Note: the PDK is modified. The flow below ran on IHP SG13G2 with a modified .lib file, in which the cells' delays, pin capacitances and power were randomly rescaled. The results are therefore not those of the original IHP SG13G2. The other PDK files (.lef, .gds, wire RC) are unchanged.

## src/rtl/ccff_loader.sv

```systemverilog
// ccff_loader: serial loader for the logic-tile configuration flip-flop chain.
// Host words arrive on a valid/ready stream and are shifted MSB-first onto
// ccff_head with one ccff_clk_en pulse per bit. Each pass moves exactly
// CHAIN_LEN bits. An optional second pass re-streams the same bits and
// compares ccff_tail against ccff_head to read the chain back.
module ccff_loader #(
  parameter int CHAIN_LEN = 160,
  parameter int WORD_W    = 8,
  parameter int ERRCNT_W  = 8
) (
  input  logic                prog_clk,
  input  logic                pReset_n,
  input  logic                start,
  input  logic                verify,
  input  logic                abort,
  input  logic [WORD_W-1:0]   cfg_data,
  input  logic                cfg_valid,
  output logic                cfg_ready,
  output logic                ccff_head,
  output logic                ccff_clk_en,
  input  logic                ccff_tail,
  output logic                busy,
  output logic                done,
  output logic                error,
  output logic [ERRCNT_W-1:0] err_cnt
);

  localparam int CNT_W = $clog2(CHAIN_LEN + 1);
  localparam int WBL_W = $clog2(WORD_W + 1);
  localparam logic [CNT_W-1:0] LEN_C  = CNT_W'(CHAIN_LEN);
  localparam logic [WBL_W-1:0] WORD_C = WBL_W'(WORD_W);

  typedef enum logic [1:0] {
    S_IDLE   = 2'd0,
    S_LOAD   = 2'd1,
    S_VERIFY = 2'd2,
    S_DONE   = 2'd3
  } state_t;

  // Saturating increment for the mismatch counter.
  function automatic logic [ERRCNT_W-1:0] sat_inc(input logic [ERRCNT_W-1:0] v);
    if (&v) return v;
    return v + 1'b1;
  endfunction

  // Bits taken from a word: a full word, or only what is left of the pass.
  function automatic logic [WBL_W-1:0] word_bits(input logic [CNT_W-1:0] rem);
    if (32'(rem) >= 32'(WORD_W)) return WORD_C;
    return WBL_W'(rem);
  endfunction

  state_t                state, state_nx;
  logic                  vfy_lat, vfy_lat_nx;
  logic [CNT_W-1:0]      bit_cnt, bit_cnt_nx;   // bits issued in this pass
  logic [WBL_W-1:0]      wbl, wbl_nx;           // bits of the word still to shift
  logic [WORD_W-1:0]     shreg, shreg_nx;
  logic                  head_nx, clk_en_nx, ready_nx, busy_nx, done_nx;
  logic                  error_nx;
  logic [ERRCNT_W-1:0]   err_cnt_nx;

  // bit_cnt reaching CHAIN_LEN means the current cycle carries the last bit
  // of the pass; the next word (verify pass) then counts from zero again.
  logic                  pass_end;
  logic [CNT_W-1:0]      cnt_base;
  logic                  take;

  assign pass_end = (bit_cnt == LEN_C);
  assign cnt_base = pass_end ? '0 : bit_cnt;
  assign take     = cfg_valid && cfg_ready;

  // Next-state, shift scheduling and registered-output values.
  always_comb begin
    state_nx   = state;
    vfy_lat_nx = vfy_lat;
    bit_cnt_nx = bit_cnt;
    wbl_nx     = wbl;
    shreg_nx   = shreg;
    head_nx    = ccff_head;
    clk_en_nx  = 1'b0;
    error_nx   = error;
    err_cnt_nx = err_cnt;

    // Readback compare: tail carries the bit shifted CHAIN_LEN shifts ago.
    if (state == S_VERIFY && ccff_clk_en && (ccff_tail != ccff_head)) begin
      error_nx   = 1'b1;
      err_cnt_nx = sat_inc(err_cnt);
    end

    if (abort) begin
      state_nx = S_IDLE;
      wbl_nx   = '0;
    end else begin
      case (state)
        S_IDLE, S_DONE: begin
          if (start) begin
            state_nx   = S_LOAD;
            vfy_lat_nx = verify;
            bit_cnt_nx = '0;
            wbl_nx     = '0;
            error_nx   = 1'b0;
            err_cnt_nx = '0;
          end
        end
        S_LOAD, S_VERIFY: begin
          if (pass_end) begin
            state_nx = (state == S_LOAD && vfy_lat) ? S_VERIFY : S_DONE;
          end
          bit_cnt_nx = cnt_base;
          if (take) begin
            head_nx    = cfg_data[WORD_W-1];
            shreg_nx   = cfg_data << 1;
            wbl_nx     = word_bits(LEN_C - cnt_base) - 1'b1;
            bit_cnt_nx = cnt_base + 1'b1;
            clk_en_nx  = 1'b1;
          end else if (wbl != '0) begin
            head_nx    = shreg[WORD_W-1];
            shreg_nx   = shreg << 1;
            wbl_nx     = wbl - 1'b1;
            bit_cnt_nx = bit_cnt + 1'b1;
            clk_en_nx  = 1'b1;
          end
        end
        default: state_nx = S_IDLE;
      endcase
    end

    // Ready in the cycle that shifts a word's last bit, so words stream with
    // no bubble; also across the load/verify boundary.
    ready_nx = ((state_nx == S_LOAD) || (state_nx == S_VERIFY)) &&
               (wbl_nx == '0) &&
               ((bit_cnt_nx != LEN_C) || (state_nx == S_LOAD && vfy_lat_nx));
    busy_nx  = (state_nx == S_LOAD) || (state_nx == S_VERIFY);
    done_nx  = (state_nx == S_DONE);
  end

  // State register.
  always_ff @(posedge prog_clk or negedge pReset_n) begin
    if (!pReset_n) state <= S_IDLE;
    else           state <= state_nx;
  end

  // Control counters and registered outputs.
  always_ff @(posedge prog_clk or negedge pReset_n) begin
    if (!pReset_n) begin
      vfy_lat     <= 1'b0;
      bit_cnt     <= '0;
      wbl         <= '0;
      ccff_head   <= 1'b0;
      ccff_clk_en <= 1'b0;
      cfg_ready   <= 1'b0;
      busy        <= 1'b0;
      done        <= 1'b0;
      error       <= 1'b0;
      err_cnt     <= '0;
    end else begin
      vfy_lat     <= vfy_lat_nx;
      bit_cnt     <= bit_cnt_nx;
      wbl         <= wbl_nx;
      ccff_head   <= head_nx;
      ccff_clk_en <= clk_en_nx;
      cfg_ready   <= ready_nx;
      busy        <= busy_nx;
      done        <= done_nx;
      error       <= error_nx;
      err_cnt     <= err_cnt_nx;
    end
  end

  // Word shift register; pure data, qualified by wbl so it needs no reset.
  always_ff @(posedge prog_clk) begin
    shreg <= shreg_nx;
  end

endmodule

```

## config.mk

```make
export PLATFORM = ihp-sg13g2
export DESIGN_NAME = ccff_loader
export DESIGN_NICKNAME = d
export VERILOG_FILES = /design/src/rtl/ccff_loader.sv
export SDC_FILE = /design/constraint.sdc
export NUM_CORES = 1
export LEC_CHECK = 0
export ABC_AREA = 1
export BUFFER_PORTS_ARGS = -buffer_cell sg13g2_buf_2
export CORE_MARGIN = 20
export CORE_UTILIZATION = 59
export CTS_BUF_LIST = sg13g2_buf_8
export DETAILED_ROUTE_END_ITERATION = 16
export LIB_FILES = /design/modified/sg13g2_stdcell_typ_1p20V_25C.lib
export PLACE_DENSITY = 0.83
export SKIP_LAST_GASP = 1
export SYNTH_ARGS = -nofsm -noshare
export SYNTH_HDL_FRONTEND = slang
export SYNTH_SLANG_ARGS = --single-unit
```

## constraint.sdc

```tcl
create_clock -name prog_clk -period 1.8 [get_ports prog_clk]
set_input_delay 0.45 -clock prog_clk [delete_from_list [all_inputs] [get_ports prog_clk]]
set_output_delay 0.45 -clock prog_clk [all_outputs]
set_load 0.005 [all_outputs]
```

## ihp-sg13g2_excerpts/config.mk

```make
# Some lines of ihp-sg13g2/config.mk
# A value set with ?= is a default, which the design's own settings replace.
export DONT_USE_CELLS += \
sg13g2_lgcp_1 \
sg13g2_sighold \
sg13g2_slgcp_1 \
sg13g2_dfrbp_2
export IO_PLACER_V ?= Metal2
export IO_PLACER_H ?= Metal3
export MIN_ROUTING_LAYER    ?= Metal2
export MAX_ROUTING_LAYER    ?= Metal5
```

## ihp-sg13g2_excerpts/tech.lef

```lef
# Some lines of ihp-sg13g2/lef/sg13g2_tech.lef
LAYER Metal2
  TYPE ROUTING ;
  DIRECTION VERTICAL ;
  PITCH 0.48 ;
  WIDTH 0.20 ;
END Metal2
LAYER Metal3
  TYPE ROUTING ;
  DIRECTION HORIZONTAL ;
  PITCH 0.42 ;
  WIDTH 0.20 ;
END Metal3
LAYER Metal4
  TYPE ROUTING ;
  DIRECTION VERTICAL ;
  PITCH 0.48 ;
  WIDTH 0.20 ;
END Metal4
LAYER Metal5
  TYPE ROUTING ;
  DIRECTION HORIZONTAL ;
  PITCH 0.42 ;
  WIDTH 0.20 ;
END Metal5
# Some lines of ihp-sg13g2/lef/sg13g2_stdcell.lef
SITE CoreSite
  CLASS CORE ;
  SIZE 0.48 BY 3.78 ;
END CoreSite
```

## ihp-sg13g2_excerpts/setRC.tcl

```tcl
# Some lines of ihp-sg13g2/setRC.tcl
# Resistance in kohm and capacitance in pF, per um of wire. Final timing uses extracted values instead.
set_layer_rc -layer Metal2 -resistance 2.53519E-03 -capacitance 1.69121E-04
set_layer_rc -layer Metal3 -resistance 1.54329E-03 -capacitance 1.82832E-04
set_layer_rc -layer Metal4 -resistance 6.31424E-04 -capacitance 1.66454E-04
set_layer_rc -layer Metal5 -resistance 6.84051E-04 -capacitance 8.57431E-05
set_wire_rc -signal -resistance 2.07259E-03 -capacitance 1.73072E-04
set_wire_rc -clock -resistance 2.48603E-03 -capacitance 1.44812E-04
```

## ihp-sg13g2_excerpts/modified/cells.lib

```liberty
/* modified .lib (not the original values) */
/* Excerpt of the modified library that the flow read. Cells: for some kinds of gate, the type with
   the most instances after synthesis of run 1. It also covers part of the worst setup path after
   layout of run 1. Some of that path's arcs have their delay table, with only the index points near
   the path's slews and loads. Of an arc's conditions, only those that set its delay on the path are
   kept. The other tables are samples, cut to their first index points. Everything else is left out.
   */
/* /design/modified/sg13g2_stdcell_typ_1p20V_25C.lib (modified) */
library (sg13g2_stdcell_typ_1p20V_25C) {
  delay_model : table_lookup;
  capacitive_load_unit (1,pf);
  leakage_power_unit : "1pW";
  time_unit : "1ns";
  voltage_unit : "1V";
  input_threshold_pct_fall : 50;
  input_threshold_pct_rise : 50;
  nom_voltage : 1.2;
  output_threshold_pct_fall : 50;
  output_threshold_pct_rise : 50;
  slew_lower_threshold_pct_fall : 20;
  slew_lower_threshold_pct_rise : 20;
  slew_upper_threshold_pct_fall : 80;
  slew_upper_threshold_pct_rise : 80;
  power_lut_template (POWER_7x7ds1) {
    variable_1 : input_transition_time;
    variable_2 : total_output_net_capacitance;
  }
  lu_table_template (TIMING_DELAY_7x7ds1) {
    variable_1 : input_net_transition;
    variable_2 : total_output_net_capacitance;
  }
  power_lut_template (passive_POWER_7x1ds1) {
    variable_1 : input_transition_time;
  }
  cell (sg13g2_a21oi_1) {
    area : 9.072;
    cell_leakage_power : 78.9891;
    pin (Y) {
      direction : "output";
      function : "!((A1*A2)+B1)";
      timing () {
        related_pin : "A1";
        timing_sense : negative_unate;
        timing_type : combinational;
        cell_rise (TIMING_DELAY_7x7ds1) {
          index_1 ("0.0186, 0.0966, 0.174");
          index_2 ("0.001, 0.0234, 0.039");
          values ( \
            "0.0637979, 0.243036, 0.365481", \
            "0.098801, 0.28718, 0.410202", \
            "0.117962, 0.324295, 0.448882" \
          );
        }
      }
    }
    pin (A1) {
      direction : "input";
      capacitance : 0.00346601;
      rise_capacitance : 0.00343381;
      fall_capacitance : 0.00349821;
    }
    pin (A2) {
      direction : "input";
      capacitance : 0.00350691;
      rise_capacitance : 0.00356019;
      fall_capacitance : 0.00345363;
    }
    pin (B1) {
      direction : "input";
      capacitance : 0.00331003;
      rise_capacitance : 0.00339112;
      fall_capacitance : 0.00322896;
    }
  }
  cell (sg13g2_and2_1) {
    area : 9.072;
    cell_leakage_power : 72.9333;
    pin (X) {
      direction : "output";
      function : "(A*B)";
      timing () {
        related_pin : "A";
        timing_sense : positive_unate;
        timing_type : combinational;
        cell_rise (TIMING_DELAY_7x7ds1) {
          index_1 ("0.0186, 0.0966");
          index_2 ("0.001, 0.0234, 0.039");
          values ( \
            "0.0570158, 0.116171, 0.153755", \
            "0.084699, 0.144691, 0.18221" \
          );
        }
      }
    }
    pin (A) {
      direction : "input";
      capacitance : 0.00282224;
      rise_capacitance : 0.00282425;
      fall_capacitance : 0.00282022;
    }
    pin (B) {
      direction : "input";
      capacitance : 0.00281509;
      rise_capacitance : 0.00287434;
      fall_capacitance : 0.00275584;
    }
  }
  cell (sg13g2_buf_1) {
    area : 7.2576;
    cell_leakage_power : 59.5712;
    pin (X) {
      direction : "output";
      function : "A";
      timing () {
        related_pin : "A";
        timing_sense : positive_unate;
        timing_type : combinational;
        cell_rise (TIMING_DELAY_7x7ds1) {
          index_1 ("0.0186, 0.0966, 0.174");
          index_2 ("0.001, 0.0234, 0.039");
          values ( \
            "0.0656052, 0.152216, 0.209736", \
            "0.109526, 0.196981, 0.254595", \
            "0.137, 0.225428, 0.282933" \
          );
        }
      }
    }
    pin (A) {
      direction : "input";
      capacitance : 0.00185598;
      rise_capacitance : 0.00188004;
      fall_capacitance : 0.00183192;
    }
  }
  cell (sg13g2_dfrbpq_1) {
    area : 48.9888;
    cell_leakage_power : 306.31;
    pin (Q) {
      direction : "output";
      function : "IQ";
      timing () {
        related_pin : "CLK";
        timing_sense : non_unate;
        timing_type : rising_edge;
        cell_rise (TIMING_DELAY_7x7ds1) {
          index_1 ("0.0186, 0.0966, 0.174");
          index_2 ("0.001, 0.0234");
          values ( \
            "0.154749, 0.21934", \
            "0.191944, 0.257105", \
            "0.217356, 0.282398" \
          );
        }
      }
    }
    pin (CLK) {
      direction : "input";
      capacitance : 0.00315744;
      rise_capacitance : 0.00338506;
      fall_capacitance : 0.00289187;
      internal_power () {
        rise_power (passive_POWER_7x1ds1) {
          index_1 ("0.0186, 0.0966, 0.174");
          values ( \
            "0.0133666, 0.0128992, 0.0129311" \
          );
        }
      }
    }
    pin (D) {
      direction : "input";
      capacitance : 0.00161837;
      rise_capacitance : 0.00160686;
      fall_capacitance : 0.00162988;
    }
    pin (RESET_B) {
      direction : "input";
      capacitance : 0.00579879;
      rise_capacitance : 0.00581011;
      fall_capacitance : 0.00578935;
    }
    ff (IQ,IQN) {
      clear : "RESET_B'";
      clocked_on : "CLK";
      next_state : "D";
    }
  }
  cell (sg13g2_inv_1) {
    area : 5.4432;
    cell_leakage_power : 46.6224;
    pin (Y) {
      direction : "output";
      function : "!(A)";
      timing () {
        related_pin : "A";
        timing_sense : negative_unate;
        timing_type : combinational;
        cell_fall (TIMING_DELAY_7x7ds1) {
          index_1 ("0.0186, 0.0966");
          index_2 ("0.001, 0.0234");
          values ( \
            "0.0192873, 0.0699838", \
            "0.0384937, 0.114314" \
          );
        }
      }
    }
    pin (A) {
      direction : "input";
      capacitance : 0.00229396;
      rise_capacitance : 0.00233536;
      fall_capacitance : 0.00225257;
    }
  }
  cell (sg13g2_mux2_1) {
    area : 18.144;
    cell_leakage_power : 152.73;
    pin (X) {
      direction : "output";
      function : "(!S*A0)+(S*A1)";
      timing () {
        related_pin : "A0";
        timing_sense : positive_unate;
        timing_type : combinational;
        cell_rise (TIMING_DELAY_7x7ds1) {
          index_1 ("0.0186, 0.0966, 0.174");
          index_2 ("0.001, 0.0234, 0.039");
          values ( \
            "0.105757, 0.200291, 0.259712", \
            "0.153296, 0.248276, 0.307826", \
            "0.185647, 0.281822, 0.341564" \
          );
        }
      }
    }
    pin (A0) {
      direction : "input";
      capacitance : 0.00291958;
      rise_capacitance : 0.00296416;
      fall_capacitance : 0.00287498;
    }
    pin (A1) {
      direction : "input";
      capacitance : 0.00302884;
      rise_capacitance : 0.00307325;
      fall_capacitance : 0.00298444;
    }
    pin (S) {
      direction : "input";
      capacitance : 0.00530283;
      rise_capacitance : 0.00535142;
      fall_capacitance : 0.00525423;
    }
  }
  cell (sg13g2_nand2_1) {
    area : 7.2576;
    cell_leakage_power : 56.8719;
    pin (Y) {
      direction : "output";
      function : "!(A*B)";
      timing () {
        related_pin : "A";
        timing_sense : negative_unate;
        timing_type : combinational;
        cell_fall (TIMING_DELAY_7x7ds1) {
          index_1 ("0.0966, 0.174, 0.3294");
          index_2 ("0.001, 0.0234");
          values ( \
            "0.0709278, 0.221903", \
            "0.0881354, 0.269605", \
            "0.111668, 0.344588" \
          );
        }
      }
    }
    pin (A) {
      direction : "input";
      capacitance : 0.00268391;
      rise_capacitance : 0.00272271;
      fall_capacitance : 0.00264512;
    }
    pin (B) {
      direction : "input";
      capacitance : 0.00276965;
      rise_capacitance : 0.00287931;
      fall_capacitance : 0.00265999;
    }
  }
  cell (sg13g2_nor2_1) {
    area : 7.2576;
    cell_leakage_power : 67.9973;
    pin (Y) {
      direction : "output";
      function : "!(A+B)";
      timing () {
        related_pin : "B";
        timing_sense : negative_unate;
        timing_type : combinational;
        cell_fall (TIMING_DELAY_7x7ds1) {
          index_1 ("0.0186, 0.0966");
          index_2 ("0.001, 0.0234");
          values ( \
            "0.0223775, 0.0752154", \
            "0.0440604, 0.122177" \
          );
        }
      }
      internal_power () {
        related_pin : "B";
        rise_power (POWER_7x7ds1) {
          index_1 ("0.0186, 0.0966, 0.174");
          index_2 ("0.001, 0.0234, 0.039");
          values ( \
            "0.00341378, 0.00405229, 0.00405612", \
            "0.00328629, 0.00366519, 0.00371947", \
            "0.00352179, 0.00363139, 0.00366048" \
          );
        }
      }
    }
    pin (A) {
      direction : "input";
      capacitance : 0.0026758;
      rise_capacitance : 0.00265072;
      fall_capacitance : 0.00270088;
    }
    pin (B) {
      direction : "input";
      capacitance : 0.00256877;
      rise_capacitance : 0.00263364;
      fall_capacitance : 0.0025039;
    }
  }
  cell (sg13g2_nor3_1) {
    area : 9.072;
    pin (Y) {
      direction : "output";
      function : "!(A+B+C)";
      timing () {
        related_pin : "C";
        timing_sense : negative_unate;
        timing_type : combinational;
        cell_rise (TIMING_DELAY_7x7ds1) {
          index_1 ("0.0966, 0.174, 0.3294, 0.6408");
          index_2 ("0.001, 0.0234");
          values ( \
            "0.0815266, 0.291026", \
            "0.0983257, 0.32196", \
            "0.121819, 0.38297", \
            "0.155736, 0.482708" \
          );
        }
      }
    }
    pin (A) {
      direction : "input";
      capacitance : 0.00264966;
      rise_capacitance : 0.00261371;
      fall_capacitance : 0.0026856;
    }
    pin (B) {
      direction : "input";
      capacitance : 0.00265959;
      rise_capacitance : 0.00265113;
      fall_capacitance : 0.00266805;
    }
    pin (C) {
      direction : "input";
      capacitance : 0.00255091;
      rise_capacitance : 0.00261904;
      fall_capacitance : 0.00248278;
    }
  }
  cell (sg13g2_o21ai_1) {
    area : 9.072;
    cell_leakage_power : 126.64;
    pin (Y) {
      direction : "output";
      function : "!((A1+A2)*B1)";
      timing () {
        related_pin : "A2";
        timing_sense : negative_unate;
        timing_type : combinational;
        cell_rise (TIMING_DELAY_7x7ds1) {
          index_1 ("0.0186, 0.0966, 0.174");
          index_2 ("0.001, 0.0234");
          values ( \
            "0.0543899, 0.201219", \
            "0.0817446, 0.234353", \
            "0.100944, 0.266719" \
          );
        }
      }
      internal_power () {
        related_pin : "B1";
        rise_power (POWER_7x7ds1) {
          index_1 ("0.0186, 0.0966");
          index_2 ("0.001, 0.0234, 0.039");
          values ( \
            "0.00210589, 0.0027445, 0.00273502", \
            "0.00191518, 0.002451, 0.00249946" \
          );
        }
      }
    }
    pin (A1) {
      direction : "input";
      capacitance : 0.00306811;
      rise_capacitance : 0.0031524;
      fall_capacitance : 0.00298382;
    }
    pin (A2) {
      direction : "input";
      capacitance : 0.00303995;
      rise_capacitance : 0.00321006;
      fall_capacitance : 0.00286983;
    }
    pin (B1) {
      direction : "input";
      capacitance : 0.00292076;
      rise_capacitance : 0.00300265;
      fall_capacitance : 0.00283887;
    }
  }
  cell (sg13g2_tiehi) {
    area : 7.2576;
    cell_leakage_power : 47.0335;
    pin (L_HI) {
      direction : "output";
      function : "1";
    }
  }
  cell (sg13g2_xnor2_1) {
    area : 14.5152;
    cell_leakage_power : 183.081;
    pin (Y) {
      direction : "output";
      function : "!(A^B)";
      timing () {
        related_pin : "B";
        timing_sense : positive_unate;
        timing_type : combinational;
        when : "A";
        cell_rise (TIMING_DELAY_7x7ds1) {
          index_1 ("0.0186, 0.0966, 0.174");
          index_2 ("0.001, 0.0234");
          values ( \
            "0.0769212, 0.152432", \
            "0.113374, 0.190588", \
            "0.137497, 0.215722" \
          );
        }
      }
    }
    pin (A) {
      direction : "input";
      capacitance : 0.00489096;
      rise_capacitance : 0.00491983;
      fall_capacitance : 0.00486208;
    }
    pin (B) {
      direction : "input";
      capacitance : 0.00442683;
      rise_capacitance : 0.00444536;
      fall_capacitance : 0.0044083;
    }
  }
}
```

# results with the modified .lib
# The excerpt's cells in the synthesized netlist of run 1
# synth_cell_usage
cell_type	n	total_area_um2
inv_1	50	272.2
nor2_1	48	348.4
dfrbpq_1	36	1763.6
nand2_1	36	261.3
o21ai_1	33	299.4
a21oi_1	19	172.4
nor3_1	8	72.6
xnor2_1	5	72.6
and2_1	4	36.3
buf_1	4	29.0
mux2_1	2	36.3
tiehi	1	7.3
other types (12)	38	404.6
total	284	3775.8

# Cell delays on the worst setup path of the routed design of run 1
# Loads are pin plus wire capacitance. Wire resistance can move a delay away from a plain table lookup.
# layout_launch
kind	reg-to-reg
launch_clock_arrival_ns	0.2246
# layout_path_arcs
cell_type	arc	edge_in_out	wire_delay_in_ns	in_slew_ns	load_pF	arc_delay_ns	t_out_ns
dfrbpq_1	CLK to Q	rise to rise	0.0000	0.0353	0.0141	0.2004	0.4250
inv_1	A to Y	rise to fall	0.0002	0.0650	0.0165	0.0760	0.5010
nor2_1	A to Y	fall to rise	0.0001	0.0633	0.0207	0.1777	0.6788
nand3_1	A to Y	rise to fall	0.0003	0.1881	0.0106	0.2147	0.8939
nor3_1	C to Y	fall to rise	0.0002	0.1748	0.0087	0.1754	1.0694
xnor2_1	B to Y	rise to rise	0.0002	0.1629	0.0040	0.1445	1.2141
nor2_1	B to Y	rise to fall	0.0000	0.0964	0.0050	0.0579	1.2720
o21ai_1	A2 to Y	fall to rise	0.0001	0.0382	0.0095	0.1177	1.3898
nand2_1	A to Y	rise to fall	0.0001	0.1174	0.0031	0.0907	1.4806
nor2_1	B to Y	fall to rise	0.0000	0.0636	0.0035	0.0655	1.5461
inv_1	A to Y	rise to fall	0.0000	0.0558	0.0050	0.0397	1.5858
nor2_1	A to Y	fall to rise	0.0001	0.0271	0.0048	0.0680	1.6539
nor2_1	A to Y	rise to fall	0.0000	0.0646	0.0027	0.0463	1.7002
# layout_path_end
arrival_time_ns	1.7002
required_ns	1.9121
path_slack_ns	0.2119

# results with the modified .lib
==> results by group, run 1 <==
Cells and area
  • Area used by multi-input combinational logic: roughly 0.0017 mm²
  • Antenna Diode Count: 0
  • Number of fill cells: 299
  • Summed area of non-filler cells in the final layout: between 0.004 and 0.005 mm²
  • Area taken by flip-flops and latches: approximately 0.0018 mm²
  • Final nets: roughly 350
  • Area growth syn-to-layout: 15.1%
  • Share of layout cells above drive strength 1: a little over an eighth

Synth
  • Synthesized area: 0.00378 mm²
  • Most used flip-flop cell after synthesis: sg13g2_dfrbpq_1
  • Post-synthesis average cell area: about 13 µm²
  • Flops & latches, synth: 36
  • Cell accounting for the most synthesized area: sg13g2_dfrbpq_1
  • Largest cells by area after synthesis: sg13g2_dfrbpq_1 47%, sg13g2_nor2_1 9.2%, sg13g2_o21ai_1 7.9%, sg13g2_inv_1 7.2%, sg13g2_nand2_1 6.9%
  • Synth unique cells: 24
  • Proportion of synthesized chip area in sequential cells: 46.7%
  • Synth top area share: 46.7%
  • Most instantiated library cell after synthesis: sg13g2_inv_1
  • Synth warn: 1
  • Top post-synthesis cells by count: 50 x sg13g2_inv_1, 48 x sg13g2_nor2_1, 36 x sg13g2_dfrbpq_1, 36 x sg13g2_nand2_1, 33 x sg13g2_o21ai_1
  • Gate Count Post-Synth: roughly 280

Global route
  • GRT overflow: 0
  • Total Routing Usage GR: under 10%
  • Largest net degree at the start of global routing: 9
  • Global-route wire length before repair: 10700 µm
  • Initial antenna violation count: 0
  • Vias in the first global route: ~1900

Clocking
  • CTS Hold Buffers Added: 0
  • Total setup buffers inserted after CTS: 0
  • Clock buffer count from CTS: 9
  • Maximum count of clock buffers along a single path: 2
  • Buffer type at the clock tree root: sg13g2_buf_8
  • Count of instances resized after the clock tree is built: 0
  • Clock latency of the later-clocked register in the worst-skew pair: 0.23 ns
  • CTS tree: built
  • Number of H-tree levels: 3
  • Number of clock sinks: 36
  • Clock transition at the registers of the reported paths: 0.04 ns

Timing
  • Post-route setup slack: ~0.21 ns
  • Min Tclk post-route: between 1.5 and 2 ns
  • Worst setup skew after layout: between 0.005 and 0.006 ns
  • Max-fanout violation count: 0
  • Measured slew at the worst slew-check pin: 0.329 ns
  • F_max: about 630 MHz
  • Hold violation count in the final report: 0
  • Total of endpoints with negative setup slack in the final report: 0
  • Setup Total Neg Slack: 0 ns
  • Share of the clock period used by the worst path: approximately nine tenths
  • Headroom to the max-slew limit: just under 90%
  • Number of pins with negative max-slew slack in the final report: 0
  • Unrepaired setup endpoints after global routing: false

Worst setup path
  • Reg2Reg Depth: 12
  • Startpoint of the lowest-slack register-to-register path: bit_cnt[0]
  • Max FO, Critical Path: 5
  • Worst Path Required: 1.91 ns
  • Category of the worst setup path capture point: flip-flop
  • Crit path launch type: flip-flop
  • Data arrival time of the worst path: roughly 1.7 ns
  • Reg2reg setup slack: roughly 0.21 ns
  • Endpoint of the worst register-to-register path: cfg_ready
  • Type of the worst setup path: reg2reg

Floorplan
  • Die width: roughly 120 µm
  • Placeable Area: around 0.0060 mm²
  • Tapcell count: 0
  • IO Count: 29
  • Initial Utilization: between 60% and 70%
  • Placement row count: 20
  • Die Area: around 0.014 mm²
  • Chip height: approximately 120 µm

Hold path
  • Origin of the worst min-delay path: shreg[3]
  • Worst hold stages: 2
  • End point of the worst hold path: shreg[3]
  • Path class of the lowest-slack min-delay path: reg2reg

Power
  • Leak pwr: ~0.094 µW
  • Largest voltage drop on the vdd net: about 6600 µV
  • Pwr dens: 627 mW/mm²

Detailed routing
  • DRC errors left: 0
  • Metal4 wire len: 213 µm
  • Antenna Violating Nets Remaining: 0
  • Post-DR vias/cell: approximately 5.6
  • Metal2 layer wirelength in the final routing: ~3600 µm
  • Routed len/inst: 19.2 µm
  • DR iter-0 viols: 53
  • Wire length after detailed routing: roughly 6500 µm
  • First-pass DRT Iterations: 4
  • Total vias in the final route: approximately 1900
  • Routed Metal3 length: 2730 µm

Run status
  • Result of the run: finished, final reports clean

Place
  • Placed wire-length estimate after detailed placement: about 5200 µm
  • Port Buffers: 28
  • Placer's final routability congestion estimate: between 0.4 and 0.5
  • Post-placement cell area: between 0.004 and 0.005 mm²
  • Post-placement worst setup slack: 0.0386 ns

Job
  • Max Cap Viol: 0
-- worst max-delay path by stage --
stage | start | to | slack (ns)
after floorplan | cfg_valid | cfg_ready | 0.22
after global placement | ccff_tail | err_cnt[3] | 0.09
after detailed placement | ccff_tail | err_cnt[7] | 0.04
after CTS | bit_cnt[0] | cfg_ready | 0.22
after global routing | bit_cnt[0] | cfg_ready | 0.005
final | bit_cnt[0] | cfg_ready | 0.21
-- where the power goes --
part           total (µW)  switching (µW)  internal, µW
Combinational         467             222           245
Sequential           1560            45.7          1520
Clock                 693             216           477
Total                2720             484          2240
-- layout make-up --
cell class | instances | area share, %
Clock inverter | 4 | 0.501
Tie cell | 7 | 1.17
Multi-Input combinational cell | 190 | 38.3
Clock buffer | 9 | 4.88
Inverter | 51 | 6.43
Sequential cell | 36 | 40.6
Timing Repair Buffer | 42 | 8.18
-- worst max-delay path: stages (launching register included) --
cell	delay [ns]
sg13g2_dfrbpq_1	0.20
sg13g2_inv_1	0.08
sg13g2_nor2_1	0.18
sg13g2_nand3_1	0.21
sg13g2_nor3_1	0.18
sg13g2_xnor2_1	0.14
sg13g2_nor2_1	0.06
sg13g2_o21ai_1	0.12
sg13g2_nand2_1	0.09
sg13g2_nor2_1	0.07
sg13g2_inv_1	0.04
sg13g2_nor2_1	0.07
sg13g2_nor2_1	0.05
-- placed cells by master (no fill, tap or decap), types with 4 or more instances in the layout --
master	instances
sg13g2_nor2_1	48
sg13g2_nor3_1	8
sg13g2_nand2b_1	5
sg13g2_o21ai_1	33
sg13g2_tiehi	7
sg13g2_nand2_1	36
sg13g2_xnor2_1	5
sg13g2_and2_1	4
sg13g2_nor2b_1	10
sg13g2_buf_8	9
sg13g2_buf_2	28
sg13g2_a21oi_1	19
sg13g2_nor2_2	6
sg13g2_nand3_1	4
sg13g2_dfrbpq_1	36
sg13g2_buf_1	14
sg13g2_inv_1	54
-- flip-flops by register name, summed over array words and instances, names as in the netlist --
| signal | flops |
|---|---|
| cfg_ready | 1 |
| error | 1 |
| ccff_clk_en | 1 |
| state | 2 |
| ccff_head | 1 |
| done | 1 |
| bit_cnt | 8 |
| err_cnt | 8 |
| wbl | 4 |
| shreg | 7 |
| vfy_lat | 1 |
| busy | 1 |
-- cells by family after synthesis --
| group | after synthesis | share of synthesized area (%) |
|---|---|---|
| flops | 36 | 46.7 |
| xor+xnor | 5 | 1.92 |
| compound gates | 53 | 12.9 |
| simple gates | 130 | 28.3 |
| mux | 2 | 0.961 |
| other cells | 1 | 0.192 |
| buf+inv | 57 | 9.03 |
-- per-stage QoR --
step	hold WS, ns	power (µW)	utilization (%)	instances
after CTS	0.296	2740	72.2	339
after global placement	0.285	2040	68.3	326
after floorplan	0.269	1930	-	290
after detailed placement	0.283	2040	68.3	326
after global routing	0.323	2840	72.2	339
final	0.295	2720	72.2	339
-- per-layer routing --
metal   up-vias  share of wire (%)  GRT usage [%]
Metal3       43                 42           10.5
Metal2      824                 55           17.6
Metal1     1019                  -              -
Metal4        0                3.3          0.101
Metal5        -                  0              0
(Power assumes the default switching activity.)
==> inputs of run 2 (changes only) <==
--- a/config.mk
+++ b/config.mk
@@ -7,8 +7,10 @@
 export LEC_CHECK = 0
 export ABC_AREA = 1
 export BUFFER_PORTS_ARGS = -buffer_cell sg13g2_buf_2
+export CELL_PAD_IN_SITES_DETAIL_PLACEMENT = 1
+export CELL_PAD_IN_SITES_GLOBAL_PLACEMENT = 2
 export CORE_MARGIN = 20
-export CORE_UTILIZATION = 59
+export CORE_UTILIZATION = 37
 export CTS_BUF_LIST = sg13g2_buf_8
 export DETAILED_ROUTE_END_ITERATION = 16
 export LIB_FILES = /design/modified/sg13g2_stdcell_typ_1p20V_25C.lib
# results with the modified .lib
==> results by group, run 2 (same netlist as run 1, synthesis figures left out) <==
Clocking
  • Clock transition at the registers of the reported paths: 0.04 ns
  • Buffer type at the clock tree root: sg13g2_buf_8
  • Total setup buffers inserted after CTS: 0
  • Number of clock sinks: 36
  • CTS Hold Buffers Added: 0
  • Number of H-tree levels: 3
  • Count of instances resized after the clock tree is built: 0
  • Clock latency of the later-clocked register in the worst-skew pair: 0.22 ns
  • CTS tree: built
  • Clock buffer count from CTS: 9
  • Maximum count of clock buffers along a single path: 2

Cells and area
  • Area growth syn-to-layout: 17.5%
  • Share of layout cells above drive strength 1: between 10% and 20%
  • Final nets: 364
  • Commonest non-fill, non-tap cell in the layout: sg13g2_inv_1
  • Util after Layout: between 40% and 50%
  • Area taken by flip-flops and latches: 0.00176 mm²
  • Regs by FF count: bit_cnt: 8 flops, err_cnt: 8 flops, shreg: 7 flops
  • Number of fill cells: approximately 750
  • Commonest cells after routing, fill and taps aside: 54 x sg13g2_inv_1, 48 x sg13g2_nor2_1, 36 x sg13g2_nand2_1, 36 x sg13g2_dfrbpq_1, 33 x sg13g2_o21ai_1
  • Antenna Diode Count: 0
  • Area used by multi-input combinational logic: roughly 0.0017 mm²

Detailed routing
  • Post-DR vias/cell: between 5 and 6
  • Routed len/inst: 21.8 µm
  • DRC errors left: 0
  • Antenna Violating Nets Remaining: 0
  • Wire length after detailed routing: roughly 7600 µm
  • DR iter-0 viols: between 40 and 50
  • First-pass DRT Iterations: 4
  • Total vias in the final route: roughly 1900

Floorplan
  • Chip height: 141 µm
  • Tapcell count: 0
  • Initial Utilization: between 30% and 40%
  • Die Area: 0.0199 mm²
  • IO Count: 29
  • Placement row count: 26
  • Die width: 141 µm
  • Placeable Area: a little under 0.01 mm²

Timing
  • Headroom to the max-slew limit: between 80% and 90%
  • Min Tclk post-route: 1.60 ns
  • Total of endpoints with negative setup slack in the final report: 0
  • Worst setup skew after layout: 0.00307 ns
  • Max-fanout violation count: 0
  • Setup Total Neg Slack: 0 ns
  • Share of the clock period used by the worst path: a little under 90%
  • Unrepaired setup endpoints after global routing: false
  • Post-route setup slack: between 0.15 and 0.2 ns
  • Number of pins with negative max-slew slack in the final report: 0
  • Hold violation count in the final report: 0
  • F_max: 624 MHz
  • Measured slew at the worst slew-check pin: approximately 0.35 ns

Worst setup path
  • Max FO, Critical Path: 4
  • Type of the worst setup path: reg2reg
  • Data arrival time of the worst path: 1.71 ns
  • Category of the worst setup path capture point: flip-flop
  • Crit path launch type: flip-flop
  • Worst Path Required: about 1.9 ns

Global route
  • GRT overflow: 0
  • Total Routing Usage GR: 5.60%
  • Largest net degree at the start of global routing: 9
  • Vias in the first global route: 2100
  • Global-route wire length before repair: approximately 12000 µm
  • Initial antenna violation count: 0

Job
  • Max Cap Viol: 0

Power
  • Leak pwr: about 0.25 µW
  • Pwr dens: 623 mW/mm²
  • Largest voltage drop on the vdd net: between 3000 and 4000 µV

Place
  • Placer's final routability congestion estimate: between 0.4 and 0.5
  • Placed wire-length estimate after detailed placement: about 6200 µm
  • Post-placement worst setup slack: -0.0227 ns
  • Port Buffers: 28

Run status
  • Result of the run: finished, final reports clean

Hold path
  • Path class of the lowest-slack min-delay path: reg2reg
[run 2: changes by cell type in the layout (fill, tap and decap cells not counted), sizes merged]
cell  before  now
buf       51   63
[run 2: metrics by stage]
step | cell area, µm² | hold WS (ns) | power (µW) | std cells
6_report | 4440 | 0.297 | 2770 | 351
5_1_grt | 4440 | 0.323 | 2880 | 351
4_1_cts | 4420 | 0.305 | 2780 | 349
3_5_place_dp | 4190 | 0.292 | 2070 | 336
3_3_place_gp | 4190 | 0.285 | 2070 | 336
2_1_floorplan | 3820 | 0.269 | 1930 | 290
[run 2: path summary, 6_finish.rpt]
check,from,to,slack [ns],cells past startpoint
hold / removal,shreg[3],shreg[3],0.30,2
max in group asynchronous,pReset_n,ccff_clk_en,0.82,2
setup / recovery,bit_cnt[1],cfg_ready,0.20,11
min in group asynchronous,pReset_n,bit_cnt[5],0.53,1
hold reg to reg,shreg[3],shreg[3],0.30,2
setup reg to reg,bit_cnt[1],cfg_ready,0.20,11
[run 2: area by class of cell]
cell class	count	share of cell area, %
clock buffer	9	4.78
multi-input combinational	190	37.5
tie	7	1.14
sequential	36	39.7
inverter	51	6.30
clock inverter	4	0.491
timing repair buffer	54	10.1
[run 2: critical path, stage by stage, from the launching register on]
cell and delay, ns:
sg13g2_dfrbpq_1 0.20, sg13g2_nor2_2 0.10, sg13g2_nand3_1 0.25, sg13g2_buf_1 0.17
sg13g2_nor4_1 0.15, sg13g2_o21ai_1 0.09, sg13g2_nor2b_1 0.13, sg13g2_and2_1 0.11
sg13g2_o21ai_1 0.06, sg13g2_nor2_1 0.06, sg13g2_nand2_1 0.10, sg13g2_nor2_1 0.07
[run 2: per-layer routing]
| metal | vias up | global-route usage [%] | wire (µm) |
|---|---|---|---|
| Metal1 | 1046 | - | - |
| Metal2 | 836 | 14.7 | 4420 |
| Metal3 | 8 | 8.52 | 3170 |
| Metal4 | 0 | 0 | 52 |
| Metal5 | - | 0 | 0 |
[run 2: power breakdown]
part	internal [µW]	switching, µW	total (µW)
sequential	1520	46.6	1560
clock	477	225	703
combinational	261	238	499
==> inputs of run 3 (changes only) <==
--- a/config.mk
+++ b/config.mk
@@ -9,12 +9,11 @@
 export BUFFER_PORTS_ARGS = -buffer_cell sg13g2_buf_2
 export CELL_PAD_IN_SITES_DETAIL_PLACEMENT = 1
 export CELL_PAD_IN_SITES_GLOBAL_PLACEMENT = 2
-export CORE_MARGIN = 20
 export CORE_UTILIZATION = 37
 export CTS_BUF_LIST = sg13g2_buf_8
 export DETAILED_ROUTE_END_ITERATION = 16
 export LIB_FILES = /design/modified/sg13g2_stdcell_typ_1p20V_25C.lib
-export PLACE_DENSITY = 0.83
+export PLACE_DENSITY = 0.84
 export SKIP_LAST_GASP = 1
 export SYNTH_ARGS = -nofsm -noshare
 export SYNTH_HDL_FRONTEND = slang
==> constraint.sdc (replaced) <==
create_clock -name prog_clk -period 1.8 [get_ports prog_clk]
set_input_delay 0.18 -clock prog_clk [delete_from_list [all_inputs] [get_ports prog_clk]]
set_output_delay 0.18 -clock prog_clk [all_outputs]
set_load 0.005 [all_outputs]
# results with the modified .lib
==> results by group, run 3 (same netlist as run 1, synthesis figures left out) <==
Detailed routing
  • DR iter-0 viols: 55
  • First-pass DRT Iterations: 4
  • Routed len/inst: approximately 22 µm
  • Post-DR vias/cell: 5.52
  • Wire length after detailed routing: roughly 7500 µm
  • Antenna Violating Nets Remaining: 0
  • DRC errors left: 0
  • Total vias in the final route: around 1900

Hold path
  • Path class of the lowest-slack min-delay path: in2async

Power
  • Part of the total power dissipated in the clock network: roughly a quarter
  • Pwr dens: ~630 mW/mm²
  • Largest voltage drop on the vdd net: about 7300 µV
  • Part of the power in combinational logic: between 10% and 20%
  • Switching share of total power: 18.5%
  • Sw power: around 500 µW
  • Register share of total power: a little under three fifths
  • Internal power of the cells: around 2200 µW
  • Leak pwr: roughly 0.26 µW

Timing
  • Worst setup skew after layout: 0.00266 ns
  • Number of pins with negative max-slew slack in the final report: 0
  • F_max: between 600 and 700 MHz
  • Measured slew at the worst slew-check pin: 0.323 ns
  • Max-fanout violation count: 0
  • Min Tclk post-route: ~1.6 ns
  • Unrepaired setup endpoints after global routing: false
  • Setup Total Neg Slack: 0 ns
  • Headroom to the max-slew limit: between 80 and 90%
  • Share of the clock period used by the worst path: 89.6%
  • Hold violation count in the final report: 0
  • Total of endpoints with negative setup slack in the final report: 0

Cells and area
  • Final cell count without fillers: ~340
  • Commonest cells after routing, fill and taps aside: 54 x sg13g2_inv_1, 48 x sg13g2_nor2_1, 36 x sg13g2_dfrbpq_1
  • Share of layout cells above drive strength 1: between 10% and 20%
  • Commonest non-fill, non-tap cell in the layout: sg13g2_inv_1
  • Area growth syn-to-layout: 16.4%
  • Regs by FF count: bit_cnt: 8 flops, err_cnt: 8 flops, shreg: 7 flops
  • Antenna Diode Count: 0
  • Number of fill cells: roughly 730
  • Final nets: 356

Worst setup path
  • Worst Path Required: 1.90 ns
  • Crit path launch type: flip-flop
  • Category of the worst setup path capture point: flip-flop
  • Data arrival time of the worst path: around 1.7 ns
  • Max FO, Critical Path: 8
  • Type of the worst setup path: reg2reg

Floorplan
  • Placement row count: 26
  • Die Area: roughly 0.019 mm²
  • Die width: 136 µm
  • IO Count: 29
  • Placeable Area: 0.00986 mm²
  • Initial Utilization: approximately two fifths
  • Chip height: 136 µm
  • Tapcell count: 0

Place
  • Placed wire-length estimate after detailed placement: 6100 µm
  • Port Buffers: 28
  • Placed cell count: between 300 and 400
  • Placer's final routability congestion estimate: approximately 0.46

Clocking
  • Number of clock sinks: 36
  • Maximum count of clock buffers along a single path: 2
  • Clock buffer count from CTS: 9
  • Clock transition at the registers of the reported paths: about 0.04 ns
  • Clock latency of the later-clocked register in the worst-skew pair: approximately 0.22 ns
  • CTS Hold Buffers Added: 0
  • Number of H-tree levels: 3
  • Buffer type at the clock tree root: sg13g2_buf_8
  • CTS tree: built

Global route
  • Global-route wire length before repair: roughly 12000 µm
  • Vias in the first global route: slightly above 2000
  • Largest net degree at the start of global routing: 9
  • Initial antenna violation count: 0
  • GRT overflow: 0
  • Total Routing Usage GR: approximately 6%

Job
  • Max Cap Viol: 0

Run status
  • Result of the run: finished, final reports clean
[run 3: cell types whose count changed in the layout (fill, tap and decap cells not counted), sizes merged]
cell	previous run	this run
buf	63	55
[run 3: final timing paths]
check	from	endpoint	slack, ns	depth (start not counted)
min in group prog_clk	cfg_data[0]	shreg[1]	0.23	4
hold reg to reg	shreg[5]	shreg[5]	0.30	2
setup reg to reg	cfg_ready	ccff_head	0.19	6
setup / recovery	cfg_ready	ccff_head	0.19	6
max in group asynchronous	pReset_n	err_cnt[0]	1.15	2
hold / removal	pReset_n	err_cnt[1]	0.23	1
[run 3: power by group through the flow]
stage / Combinational, µW / Sequential, µW / Clock, µW
finish: 490 / 1570 / 700
global route: 556 / 1580 / 751
CTS: 485 / 1570 / 711
detailed placement: 481 / 1580 / 0
global placement: 476 / 1580 / 0
floorplan: 363 / 1570 / 0
[run 3: worst max-delay path, stage by stage, from the launching register on]
cell	delay, ns
sg13g2_dfrbpq_1	0.19
sg13g2_and2_1	0.17
sg13g2_nor3_2	0.10
sg13g2_nor3_2	0.21
sg13g2_buf_1	0.27
sg13g2_buf_1	0.28
sg13g2_mux2_1	0.28
[run 3: cell type report]
type	instances	area, µm²	share of cell area [%]
Sequential cell	36	1760	40.1
Multi-Input combinational cell	190	1680	38.2
Timing Repair Buffer	46	388	8.84
Inverter	51	279	6.36
Clock buffer	9	212	4.83
Tie cell	7	50.8	1.16
Clock inverter	4	21.8	0.495
[run 3: repair_timing]
| action | in CTS | in global routing |
|---|---|---|
| gates resized for setup | 0 | 3 |
| endpoints found under the hold margin | 0 | 0 |
| setup endpoints to repair | 0 | 4 |
| setup buffers | 0 | 5 |
[run 3: through the flow]
stage	hold slack (ns)	area, µm²	setup WS [ns]	total power, µW	utilization, %
after global placement	0.289	4110	0.0522	2050	41.7
final	0.225	4390	0.187	2760	44.6
after CTS	0.223	4340	0.0449	2760	44.0
after floorplan	0.269	3820	0.472	1930	-
after detailed placement	0.287	4110	0.0571	2060	41.7
after global routing	0.227	4390	0.0106	2880	44.6
[run 3: routing by layer]
layer | up-vias | track usage [%] | wire, µm
Metal1 | 1029 | - | -
Metal2 | 855 | 14.4 | 4120
Metal3 | 10 | 10.1 | 3330
Metal4 | 0 | 0 | 41
Metal5 | - | 0 | 0
